**config.mk**
```make
export PLATFORM = ihp-sg13g2
export DESIGN_NAME = store_unit
export DESIGN_NICKNAME = d
export VERILOG_FILES = /design/src/rtl/store_unit_pkg.sv /design/src/rtl/store_fifo.sv /design/src/rtl/store_unit.sv
export SDC_FILE = /design/constraint.sdc
export NUM_CORES = 1
export LEC_CHECK = 0
export BUFFER_PORTS_ARGS = -buffer_cell sg13g2_buf_2
export CAP_MARGIN = 20
export CORE_ASPECT_RATIO = 1.5
export CORE_UTILIZATION = 28
export DETAILED_ROUTE_END_ITERATION = 10
export PLACE_DENSITY = 0.54
export SLEW_MARGIN = 20
export SYNTH_ARGS = -nofsm -noshare
export SYNTH_HDL_FRONTEND = slang
export SYNTH_SLANG_ARGS = --single-unit
```
**constraint.sdc**
```tcl
create_clock -name clk -period 4.1 [get_ports clk]
set_input_delay 0.615 -clock clk [delete_from_list [all_inputs] [get_ports clk]]
set_output_delay 0.615 -clock clk [all_outputs]
set_load 0.02 [all_outputs]
```
**src/rtl/store_unit_pkg.sv**
```systemverilog
// Shared definitions for the green datapath load/store units:
// opcode values, opcode field positions and the store FSM encoding.
package store_unit_pkg;

  localparam int ADDR_W_DEF = 8;
  localparam int DATA_W_DEF = 16;

  localparam logic [3:0] OP_ST  = 4'h2;
  localparam logic [3:0] OP_STB = 4'h3;

  localparam int OP_MSB  = 15;
  localparam int OP_LSB  = 12;
  localparam int LEN_MSB = 11;
  localparam int LEN_LSB = 8;
  localparam int OFS_MSB = 7;
  localparam int OFS_LSB = 0;

  typedef enum logic {
    S_IDLE = 1'b0,
    S_FILL = 1'b1
  } state_t;

endpackage

```
**src/rtl/store_fifo.sv**
```systemverilog
// Store queue: synchronous FIFO of (address, data) entries with
// extra-bit wrap pointers so full and empty are distinguishable.
module store_fifo #(
  parameter int DEPTH = 4,
  parameter int W     = 24
) (
  input  logic                       clk,
  input  logic                       rst,
  input  logic                       push,
  input  logic                       pop,
  input  logic [W-1:0]               din,
  output logic [W-1:0]               dout,
  output logic                       full,
  output logic                       empty,
  output logic [$clog2(DEPTH):0]     count
);

  localparam int AW = $clog2(DEPTH);

  logic [W-1:0] mem [DEPTH];
  logic [AW:0]  wr_ptr;
  logic [AW:0]  rd_ptr;

  assign count = wr_ptr - rd_ptr;
  assign empty = (wr_ptr == rd_ptr);
  assign full  = (wr_ptr[AW] != rd_ptr[AW]) && (wr_ptr[AW-1:0] == rd_ptr[AW-1:0]);
  assign dout  = mem[rd_ptr[AW-1:0]];

  always_ff @(posedge clk or posedge rst) begin
    if (rst) begin
      wr_ptr <= '0;
      rd_ptr <= '0;
    end else begin
      if (push && !full) wr_ptr <= wr_ptr + 1'b1;
      if (pop && !empty) rd_ptr <= rd_ptr + 1'b1;
    end
  end

  // Storage carries no reset; pointers alone define validity.
  always_ff @(posedge clk) begin
    if (push && !full) mem[wr_ptr[AW-1:0]] <= din;
  end

endmodule

```
**src/rtl/store_unit.sv**
```systemverilog
// Store unit: decodes single and block-fill stores, queues (addr, data)
// pairs and drains them into the shared RAM port whenever it is granted.
module store_unit #(
  parameter int         DEPTH  = 4,
  parameter int         ADDR_W = store_unit_pkg::ADDR_W_DEF,
  parameter int         DATA_W = store_unit_pkg::DATA_W_DEF,
  parameter logic [3:0] OP_ST  = store_unit_pkg::OP_ST,
  parameter logic [3:0] OP_STB = store_unit_pkg::OP_STB
) (
  input  logic              clk,
  input  logic              rst,
  input  logic              en,
  input  logic              op_valid,
  output logic              op_ready,
  input  logic [DATA_W-1:0] opCode,
  input  logic [DATA_W-1:0] A_in,
  input  logic [DATA_W-1:0] B_in,
  input  logic              ram_grant,
  output logic              ram_we,
  output logic [ADDR_W-1:0] ram_addr,
  output logic [DATA_W-1:0] ram_in,
  output logic              busy,
  output logic              err
);

  import store_unit_pkg::*;

  localparam int EW = ADDR_W + DATA_W;
  localparam int CW = $clog2(DEPTH) + 1;

  state_t            state, state_nxt;
  logic [ADDR_W-1:0] cur_addr, cur_addr_nxt;
  logic [DATA_W-1:0] fill_data, fill_data_nxt;
  logic [3:0]        remaining, remaining_nxt;
  logic              err_nxt;

  logic              push, pop, full, empty;
  logic [EW-1:0]     push_entry, head;
  logic [CW-1:0]     count;
  logic [3:0]        op;
  logic [ADDR_W-1:0] op_addr;
  logic              accept;
  logic              unused_b_hi;

  // Handshake: an opcode is taken on an edge where op_valid && op_ready.
  assign op       = opCode[OP_MSB:OP_LSB];
  assign op_addr  = B_in[ADDR_W-1:0] + ADDR_W'(opCode[OFS_MSB:OFS_LSB]);
  assign op_ready = en && (state == S_IDLE) && !full;
  assign accept   = op_valid && op_ready;
  assign pop      = ram_grant && !empty;
  assign busy     = (state != S_IDLE) || (count != '0);
  assign unused_b_hi = ^B_in[DATA_W-1:ADDR_W];

  always_comb begin
    state_nxt     = state;
    cur_addr_nxt  = cur_addr;
    fill_data_nxt = fill_data;
    remaining_nxt = remaining;
    push          = 1'b0;
    push_entry    = {op_addr, A_in};
    err_nxt       = 1'b0;
    case (state)
      S_IDLE: begin
        if (accept) begin
          if (op == OP_ST) begin
            push = 1'b1;
          end else if (op == OP_STB) begin
            push          = 1'b1;
            cur_addr_nxt  = op_addr + ADDR_W'(1);
            fill_data_nxt = A_in;
            remaining_nxt = opCode[LEN_MSB:LEN_LSB];
            if (opCode[LEN_MSB:LEN_LSB] != 4'd0) state_nxt = S_FILL;
          end else begin
            err_nxt = 1'b1;
          end
        end
      end
      S_FILL: begin
        // The first word went in on accept; remaining counts the rest.
        push_entry = {cur_addr, fill_data};
        if (!full) begin
          push          = 1'b1;
          cur_addr_nxt  = cur_addr + ADDR_W'(1);
          remaining_nxt = remaining - 4'd1;
          if (remaining == 4'd1) state_nxt = S_IDLE;
        end
      end
      default: state_nxt = S_IDLE;
    endcase
  end

  always_ff @(posedge clk or posedge rst) begin
    if (rst) begin
      state     <= S_IDLE;
      cur_addr  <= '0;
      fill_data <= '0;
      remaining <= '0;
      err       <= 1'b0;
      ram_we    <= 1'b0;
      ram_addr  <= '0;
      ram_in    <= '0;
    end else begin
      state     <= state_nxt;
      cur_addr  <= cur_addr_nxt;
      fill_data <= fill_data_nxt;
      remaining <= remaining_nxt;
      err       <= err_nxt;
      ram_we    <= pop;
      if (pop) begin
        ram_addr <= head[EW-1:DATA_W];
        ram_in   <= head[DATA_W-1:0];
      end
    end
  end

  store_fifo #(
    .DEPTH(DEPTH),
    .W    (EW)
  ) u_fifo (
    .clk  (clk),
    .rst  (rst),
    .push (push),
    .pop  (pop),
    .din  (push_entry),
    .dout (head),
    .full (full),
    .empty(empty),
    .count(count)
  );

endmodule

```
==> impl_results.md, run 1 <==
* Status: finished, violations left
* Violated checks: fanout limit
* TritonCTS sink count at 157
* Diodes inserted at 0
* Worst slew margin at 76.6%
* Critical path arrival at 1.44 ns
* Maximum vdd drop at 4.14 mV
* Mapped Area at 0.0135 mm^2
* CP Capture Type: output port
* Number of DRC markers in iteration 0 at 142
* Crit Path Class: reg2out
* Crit path max fanout at 7
* GRT Metal2 Usage at 12.4%
* CTS root buffer: buf_8
* Post CTS Setup Buffer Count at 0
* Final WL at 23600 um
* Routability cong. at 0.493
* Final period util at 50.2%
* Nets at 820
* Worst setup path end: op_ready
* Metal3 Track Usage GR at 7.78%
* Ys Warns at 1
* Largest net degree at the start of global routing at 17
* Vias/cell at 5.87
* Core area at 0.0474 mm^2
* Crit path cell chain: xor2_1 -> nor3_1 -> nor3_1 -> buf_2
* Largest stage delay, worst path at 0.39 ns
* Pwr per Cell Area at 432 mW/mm^2
* Number of global-route vias before repair at 5034
* Residual DRC count at 0
* Drt first pass iters at 4
* Crit path time final at 2.06 ns
* Final Max Tran Viols at 0
* Origin of the worst setup path: u_fifo.wr_ptr[0]
* WL per Instance at 30.7 um
* Slew @ Worst Pin at 0.587 ns
* PortBufs at 72
* Placed cell count at 716
* Setup TNS at 0 ns
* Clock-pin transition on the worst setup and hold timing paths at 0.03 ns
* Flops & latches, synth at 157
* Clock skew at 0.00505 ns
* Final Hold Viols at 0
* Starting Density at 28.6%
* Clock Latency Late Sink at 0.37 ns
* Htree depth at 5
* Reg-to-reg startpoint: u_fifo.wr_ptr[0]
* Non-Filler Instances at 768
* Die area at 0.0653 mm^2
* Metal4 GRT Util at 0%
* Max-cap violations at 0
* CP required at 3.48 ns
* HPWL after DPL at 17500 um
* Post-Synthesis Cells at 542
* Area Growth Syn to Fin at 20.3%
* Critical Path Slowest Stage Cell: nor3_1
* Post-synthesis sequential area ratio at 56.8%
* GRT Total Usage at 4.95%
* Leak at 2050 nW
* Tapcells at 0
* Antenna violations before repair at 0
* Max Buffers Root-to-Sink at 3
* Layout cell share with drive strength beyond 1 at 16.3%
* CTS tree: done
* GRT Max-Usage Layer: Metal2
* Cell count of the worst reg-to-reg path at 7
* Die Wd at 215 um
* Max-fanout violation count at 1
* CTS resizes at 0
* Post-synthesis cell type count at 32
* Syn avg cell area at 25.0 um^2
* Final count of negative-setup-slack endpoints at 0
* Worst R2R End: u_fifo.mem[3][22]
* RSZ-0062 raised after global routing: false
* Synth Flop Type: dfrbpq_1
* Cell mode on critical path: nor3_1
* Hold_buf cts at 0
* Routed Antenna Nets at 0
* R2R Setup Slk at 2.06 ns
* Die Y at 304 um
* Hold Path Depth at 1
* Std cell rows at 70
* Routed vias at 4508
* HP Class: reg2reg
* Io pins at 81
* CP startpoint kind: flop
* FMAX at 486 MHz
* First-pass GRT wire length at 35800 um
* Gr ovfl total at 0
* Total CTS buffers at 49
[layout make-up]
cell class,instances,area (um^2)
fillers,2960,31100
repair buffers,115,965
multi-input cells,339,5350
clock buffers,49,1500
flip-flops and latches,157,7690
clock inverters,3,16.3
inverters,9,50.8
tie cells,96,697
[metrics by stage]
step	utilization, %	worst slack (ns)	cell area [um^2]	hold WS, ns	power (mW)
5_1_grt	34.4	1.77	16300	0.312	7.38
4_1_cts	34.4	1.94	16300	0.289	7.11
6_report	34.4	2.04	16300	0.288	7.02
3_5_place_dp	31.2	1.70	14800	0.282	5.42
3_3_place_gp	31.2	1.74	14800	0.280	5.40
2_1_floorplan	-	2.21	14200	0.268	4.96
[Yosys cell counts, drive strengths merged, types with 2 or more instances]
library cell | n | area (um^2)
a21oi | 15 | 142
a221oi | 3 | 43.5
a22oi | 5 | 54.2
and2 | 7 | 63.5
and3 | 2 | 25.4
buf | 36 | 432
dfrbpq | 157 | 7690
inv | 9 | 50.8
mux2 | 157 | 2850
mux4 | 24 | 914
nand2 | 18 | 131
nand2b | 4 | 36.3
nand3 | 10 | 90.7
nand3b | 5 | 63.5
nand4 | 2 | 21.8
nor2 | 25 | 181
nor2b | 2 | 18.1
nor3 | 10 | 98.0
nor4 | 6 | 76.2
o21ai | 15 | 136
or2 | 2 | 18.1
xnor2 | 15 | 218
xor2 | 11 | 160
[state kept, by name, indices dropped and copies added (netlist names), 3 cells and up]
| signal | count |
|---|---|
| u_fifo.rd_ptr | 3 |
| u_fifo.wr_ptr | 3 |
| cur_addr | 8 |
| ram_in | 16 |
| remaining | 4 |
| u_fifo.mem | 96 |
| fill_data | 16 |
| ram_addr | 8 |
[layer usage]
layer	vias to the layer above	wire [um]
Metal4	0	58
Metal2	2027	13300
Metal1	2462	-
Metal3	19	10200
Metal5	-	0
[power by group]
group | total (mW) | switching, mW | internal [mW]
clock network | 1.67 | 0.512 | 1.16
registers | 3.33 | 0.251 | 3.08
logic | 2.02 | 0.859 | 1.16
total | 7.02 | 1.62 | 5.40
[cell usage in the layout, fill, tap and decap left out]
cell,instances
buf_1,43
and4_1,1
nand4_1,2
dfrbpq_1,157
nand3b_1,5
xor2_1,11
a21oi_1,14
nand2_1,18
nor3_2,1
buf_2,72
nand3_1,10
a221oi_1,3
mux4_1,24
nor4_2,1
mux2_1,157
nor3_1,9
nor2b_1,2
or2_1,2
and3_1,2
inv_1,11
buf_8,33
tiehi,96
nand2b_1,4
xnor2_1,15
buf_16,16
o21ai_1,15
and2_1,7
nor4_1,5
a22oi_1,5
nor2_1,25
inv_2,1
a21oi_2,1
[worst min path at each step]
stage / from / to / slack [ns]
after detailed placement: u_fifo.wr_ptr[2] / u_fifo.wr_ptr[2] / 0.28
final: u_fifo.wr_ptr[2] / u_fifo.wr_ptr[2] / 0.29
after global placement: u_fifo.wr_ptr[2] / u_fifo.wr_ptr[2] / 0.28
after CTS: u_fifo.wr_ptr[2] / u_fifo.wr_ptr[2] / 0.29
after floorplan: u_fifo.rd_ptr[2] / u_fifo.rd_ptr[2] / 0.27
after global routing: u_fifo.rd_ptr[2] / u_fifo.rd_ptr[2] / 0.31
[worst max-delay path, delay by kind of cell, from the launching register on]
family | cells | cell delay (ns)
XOR/XNOR | 1 | 0.14
buffers and inverters | 1 | 0.16
AND/OR/NAND/NOR | 2 | 0.55
flip-flops | 1 | 0.23
[kinds of logic (layout without fill, tap and decap cells)]
kind of cell,after synthesis,after routing,synth area share [%]
mux,181,181,27.8
buf+inv,45,176,3.57
flops,157,157,56.8
compound gates,38,38,2.77
xor+xnor,26,26,2.79
other cells,1,96,0.0536
simple gates,94,94,6.19
(Power assumes the default switching activity.)
==> run 2: changes to the inputs <==
Clock period 4.1 ns to 1.99 ns, I/O delays scaled along.
==> run 2 against run 1 <==
The flow still finishes with violations (fanout limit). Wire length up 1.3%. Global-route usage up 0.078 points. Combinational power up 110%. Worst hold slack worse by 0.17 ns. Sequential power up 110%. Clock skew up 0.028 ns. Power up 110%. First-iteration DRC count up 19%. Clock power up 110%. Critical path depth up 2. Via count up 1.6%. Critical endpoint is now ram_in[14].
==> impl_results.md, run 2 (synthesis results as in run 1) <==
* Layout cell share with drive strength beyond 1 at 16.4%
* Metal4 GRT Util at 0%
* Drt first pass iters at 4
* Routed Antenna Nets at 0
* Largest net degree at the start of global routing at 17
* WL per Instance at 30.4 um
* Clock skew at 0.0331 ns
* Std cell rows at 70
* Metal3 Track Usage GR at 7.85%
* FMAX at 614 MHz
* Die area at 0.0653 mm^2
* PortBufs at 72
* Crit Path Class: reg2reg
* CP startpoint kind: flop
* Crit path max fanout at 8
* First-pass GRT wire length at 36500 um
* HP Class: in2reg
* Final WL at 23900 um
* Clock Latency Late Sink at 0.39 ns
* Io pins at 81
* Die Y at 304 um
* Post-layout power at 14.5 mW
* RSZ-0062 raised after global routing: false
* Max reg flops at 96
* Final Cell Area at 0.0164 mm^2
* Die Wd at 215 um
* CTS resizes at 0
* Final Max Tran Viols at 0
* Hold_buf cts at 0
* Setup TNS at 0 ns
* CP Capture Type: flop
* Diodes inserted at 0
* Crit path time final at 1.63 ns
* Number of DRC markers in iteration 0 at 169
* GRT Metal2 Usage at 12.7%
* Clock-pin transition on the worst setup and hold timing paths at 0.03 ns
* GRT Total Usage at 5.03%
* Most frequent cells in the layout: mux2_1, dfrbpq_1, tiehi, buf_2, buf_1
* CTS root buffer: buf_8
* Violated checks: fanout limit
* Max-cap violations at 0
* Nets at 838
* HPWL after DPL at 18100 um
* Core area at 0.0474 mm^2
* CTS tree: done
* CP required at 2.24 ns
* Pwr per Cell Area at 886 mW/mm^2
* Gr ovfl total at 0
* Number of global-route vias before repair at 5128
* TritonCTS sink count at 157
* Area Growth Syn to Fin at 21.3%
* Final count of negative-setup-slack endpoints at 0
* Max-fanout violation count at 1
* Tapcells at 0
* GRT Max-Usage Layer: Metal2
* Residual DRC count at 0
* Maximum vdd drop at 7.64 mV
* Critical path arrival at 1.88 ns
* Status: finished, violations left
* Slew @ Worst Pin at 0.387 ns
* Leak at 2050 nW
* Routed vias at 4578
* Placed inst area at 0.0149 mm^2
* Starting Density at 28.6%
* Final period util at 81.8%
* Post CTS Setup Buffer Count at 0
* Total CTS buffers at 49
* Htree depth at 5
* Routability cong. at 0.488
* Max Buffers Root-to-Sink at 3
* Vias/cell at 5.82
* Final Hold Viols at 0
* Antenna violations before repair at 0
* Worst slew margin at 84.6%
-- run 2: changes by cell type in the layout (fill, tap and decap cells not counted), sizes merged --
cell / previous run / this run
buf: 164 / 182
-- run 2: per-stage QoR --
step,util [%],hold WS [ns],setup slack [ns],instances
after global routing,34.7,0.0224,0.138,786
after floorplan,-,0.268,0.413,637
after CTS,34.7,0.0856,0.321,786
after global placement,31.4,0.284,0.285,734
after detailed placement,31.4,0.283,0.284,734
final,34.7,0.118,0.361,786
-- run 2: where the power goes --
group | total, mW | switching (mW) | internal [mW]
Combinational | 4.23 | 1.79 | 2.44
Clock | 3.44 | 1.05 | 2.39
Sequential | 6.87 | 0.531 | 6.34
-- run 2: routing by layer --
layer / wire, um / share of wire, %
Metal4: 127 / 0.53
Metal2: 13500 / 56
Metal5: 0 / 0
Metal3: 10300 / 43
-- run 2: critical path: stages (launching register included) --
cell and delay [ns]:
dfrbpq_1 0.18, buf_1 0.20, buf_1 0.23, buf_1 0.22, buf_1 0.31, mux4_1 0.23
mux2_1 0.12
-- run 2: worst paths after layout --
kind,from,endpoint,slack [ns],cells after the start
setup / recovery,u_fifo.rd_ptr[1],ram_in[14],0.36,6
max in group asynchronous,rst,remaining[3],1.15,4
setup reg to reg,u_fifo.rd_ptr[1],ram_in[14],0.36,6
min in group asynchronous,rst,fill_data[8],0.28,2
hold reg to reg,u_fifo.rd_ptr[2],u_fifo.rd_ptr[2],0.29,1
hold / removal,A_in[4],fill_data[4],0.12,2
-- run 2: area by class of cell --
| type | count | area [um^2] |
|---|---|---|
| fillers | 2932 | 31000 |
| flip-flops and latches | 157 | 7690 |
| multi-input cells | 339 | 5350 |
| clock buffers | 49 | 1500 |
| repair buffers | 133 | 1100 |
| tie cells | 96 | 697 |
| inverters | 9 | 50.8 |
| clock inverters | 3 | 16.3 |
==> run 3: changes to the inputs <==
Settings changed: ABC_AREA from default to 1.
Clock period 1.99 ns to 1.5 ns, I/O delays scaled along.
==> run 3 against run 2 <==
The flow still finishes with violations (fanout limit). Worst setup slack worse by 0.33 ns. Synthesized cell count increased by 45%. Sequential share of layout area shrank 2.9 points. Clock-buffer cell count is the same. Cell count rose by 37%. Sequential cell count stayed put. Wire length increased by 6.1%. Combinational power increased by 8.5%. Clock skew is 0.027 ns lower. Critical path type unchanged. Critical endpoint is now u_fifo.mem[1][12].
==> impl_results.md, run 3 <==
* Crit Path Class: reg2reg
* Layout cell share with drive strength beyond 1 at 19.7%
* Number of DRC markers in iteration 0 at 219
* Max-fanout violation count at 1
* Setup TNS at 0 ns
* Crit path cell chain: xor2_1 -> nand3_1 -> and3_2 -> nand2_2 -> nor2b_2 -> nand2b_2 -> nand2_2 -> nor2_2 -> buf_16 -> buf_1 -> mux2_1
* Top cells by area, synth: dfrbpq_1, mux2_1, nand2_1, o21ai_1, a21oi_1
* HP Class: in2reg
* Uppermost layer routed: Metal4
* Diodes inserted at 0
* Leak at 2050 nW
* Reg-to-reg startpoint: u_fifo.wr_ptr[2]
* Ys Warns at 1
* Violated checks: fanout limit
* Routed vias at 5861
* WL per Instance at 23.5 um
* Residual DRC count at 0
* Most instantiated library cell after synthesis: dfrbpq_1
* Nets at 1132
* Post-synthesis sequential area ratio at 55.6%
* First-pass GRT wire length at 39800 um
* Metal3 routed WL at 10800 um
* Crit path time final at 1.47 ns
* Top-area cell type share of the netlist area at 55.6%
* Io pins at 81
* Worst setup path end: u_fifo.mem[1][12]
* Crit path max fanout at 7
* CP startpoint kind: flop
* Total CTS buffers at 49
* FMAX at 680 MHz
* Status: finished, violations left
* Syn avg cell area at 17.6 um^2
* DR WL Metal4 at 167 um
* Critical path arrival at 1.72 ns
* Final Max Tran Viols at 0
* Filler cell count at 3095
* Hold_ws at 0.0502 ns
* Synth cell count leaders: dfrbpq_1, nand2_1, o21ai_1, inv_1, a21oi_1
* Max Buffers Root-to-Sink at 3
* Critical Path Slowest Stage Cell: dfrbpq_2
* Worst slew margin at 85.5%
* Pwr per Cell Area at 1030 mW/mm^2
* Post-synth top area cell: dfrbpq_1
* Starting Density at 28.5%
* Area Growth Syn to Fin at 26.5%
* CP required at 1.75 ns
* Number of global-route vias before repair at 6178
* Clock Latency Late Sink at 0.37 ns
* Final WL at 25300 um
* CP Capture Type: flop
* Slew @ Worst Pin at 0.363 ns
* TritonCTS sink count at 157
* Vias/cell at 5.43
* Routed Antenna Nets at 0
* Largest stage delay, worst path at 0.19 ns
* Final Hold Viols at 0
* Cell count of the worst reg-to-reg path at 11
* R2R Setup Slk at 0.03 ns
* Post-layout power at 18.0 mW
* Std cell rows at 71
* PortBufs at 72
* Htree depth at 5
* Gr ovfl total at 0
* Non-Filler Instances at 1080
* Mapped Area at 0.0138 mm^2
* Core area at 0.0486 mm^2
* Most frequent cells in the layout: dfrbpq_1, nand2_1, tiehi, o21ai_1, buf_2
* HPWL after DPL at 19100 um
* Origin of the worst setup path: u_fifo.wr_ptr[2]
* Commonest non-fill, non-tap cell in the layout: dfrbpq_1
* Wl on Metal2 at 14300 um
* Tapcells at 0
* Die Y at 307 um
* RSZ-0062 raised after global routing: true
* Die Wd at 216 um
* Post-Synthesis Cells at 785
* Cell mode on critical path: nand2_2
* Largest net degree at the start of global routing at 17
* CTS tree: done
* Clock skew at 0.00657 ns
* Drt first pass iters at 5
* Die area at 0.0665 mm^2
* Max-cap violations at 0
* Worst R2R End: u_fifo.mem[1][12]
* Post-synthesis cell type count at 33
* Max reg flops at 96
* Maximum vdd drop at 33.6 mV
* Antenna violations before repair at 0
* Clock-pin transition on the worst setup and hold timing paths at 0.03 ns
* Final count of negative-setup-slack endpoints at 0
* Placed cell count at 1006
* Synth Flop Type: dfrbpq_1
* Flops & latches, synth at 157
* GRT Total Usage at 5.21%
* Routability cong. at 0.503
* CTS root buffer: buf_8
* Final period util at 98.1%
## run 3: changes by cell type after synthesis, moves of 42 or more
cell,previous run,this run
a21oi_1,14,56
inv_1,8,77
mux2_1,157,54
nand2_1,18,118
o21ai_1,15,91
## run 3: layout make-up
cell class / instances / area [um^2] / area share, %
Clock buffer: 49 / 1500 / 8.60
Clock inverter: 3 / 16.3 / 0.0933
Inverter: 80 / 443 / 2.53
Multi-Input combinational cell: 502 / 5080 / 29.1
Sequential cell: 157 / 7690 / 44.0
Tie cell: 96 / 697 / 3.98
Timing Repair Buffer: 193 / 2060 / 11.8
## run 3: how the worst min path moves through the flow
| stage | startpoint | to | slack [ns] | depth (start not counted) |
|---|---|---|---|---|
| 6_report | A_in[11] | fill_data[11] | 0.05 | 3 |
| 3_5_place_dp | fill_data[12] | fill_data[12] | 0.28 | 2 |
| 2_1_floorplan | u_fifo.rd_ptr[2] | u_fifo.rd_ptr[2] | 0.26 | 1 |
| 5_1_grt | A_in[10] | fill_data[10] | 0.03 | 3 |
| 4_1_cts | A_in[11] | fill_data[11] | 0.02 | 3 |
| 3_3_place_gp | fill_data[12] | fill_data[12] | 0.28 | 2 |
## run 3: repair_timing
item / in CTS / in global routing
hold buffers: 1 / 0
resized for setup: 0 / 19
endpoints found under the hold margin: 1 / 0
endpoints found under the setup margin: 0 / 69
setup buffers: 0 / 21
## run 3: kinds of logic after synthesis
kind of cell / share of synthesized area (%)
AND/OR/NAND/NOR: 14.0
AO/OA/AOI/OAI: 14.0
flip-flops: 55.6
buffers and inverters: 7.60
multiplexers: 7.09
XOR/XNOR: 1.57
other: 0.0525
## run 3: critical path, delay by kind of cell (launching register included)
kind	cells	cell delay, ns
AND/OR/NAND/NOR	7	0.70
XOR/XNOR	1	0.11
multiplexers	1	0.15
buffers and inverters	2	0.19
flip-flops	1	0.19
## run 3: through the flow
step / util, % / worst slack [ns] / area (um^2)
after floorplan: - / 0.104 / 14500
after global placement: 32.2 / 0.0295 / 15700
after detailed placement: 32.2 / 0.0301 / 15700
after CTS: 35.4 / 0.0131 / 17200
after global routing: 36.0 / -0.0599 / 17500
final: 36.0 / 0.0292 / 17500
## run 3: report_power, final
group          total (mW)  internal [mW]  switching, mW
clock network        4.58           3.17           1.41
logic                4.59           2.09           2.50
registers            8.80           8.26          0.541
total                18.0           13.5           4.45
## run 3: per-layer routing
layer / vias to the layer above / track usage (%)
Metal4: 0 / 0
Metal2: 2594 / 13.4
Metal5: - / 0
Metal3: 34 / 8.07
Metal1: 3233 / -
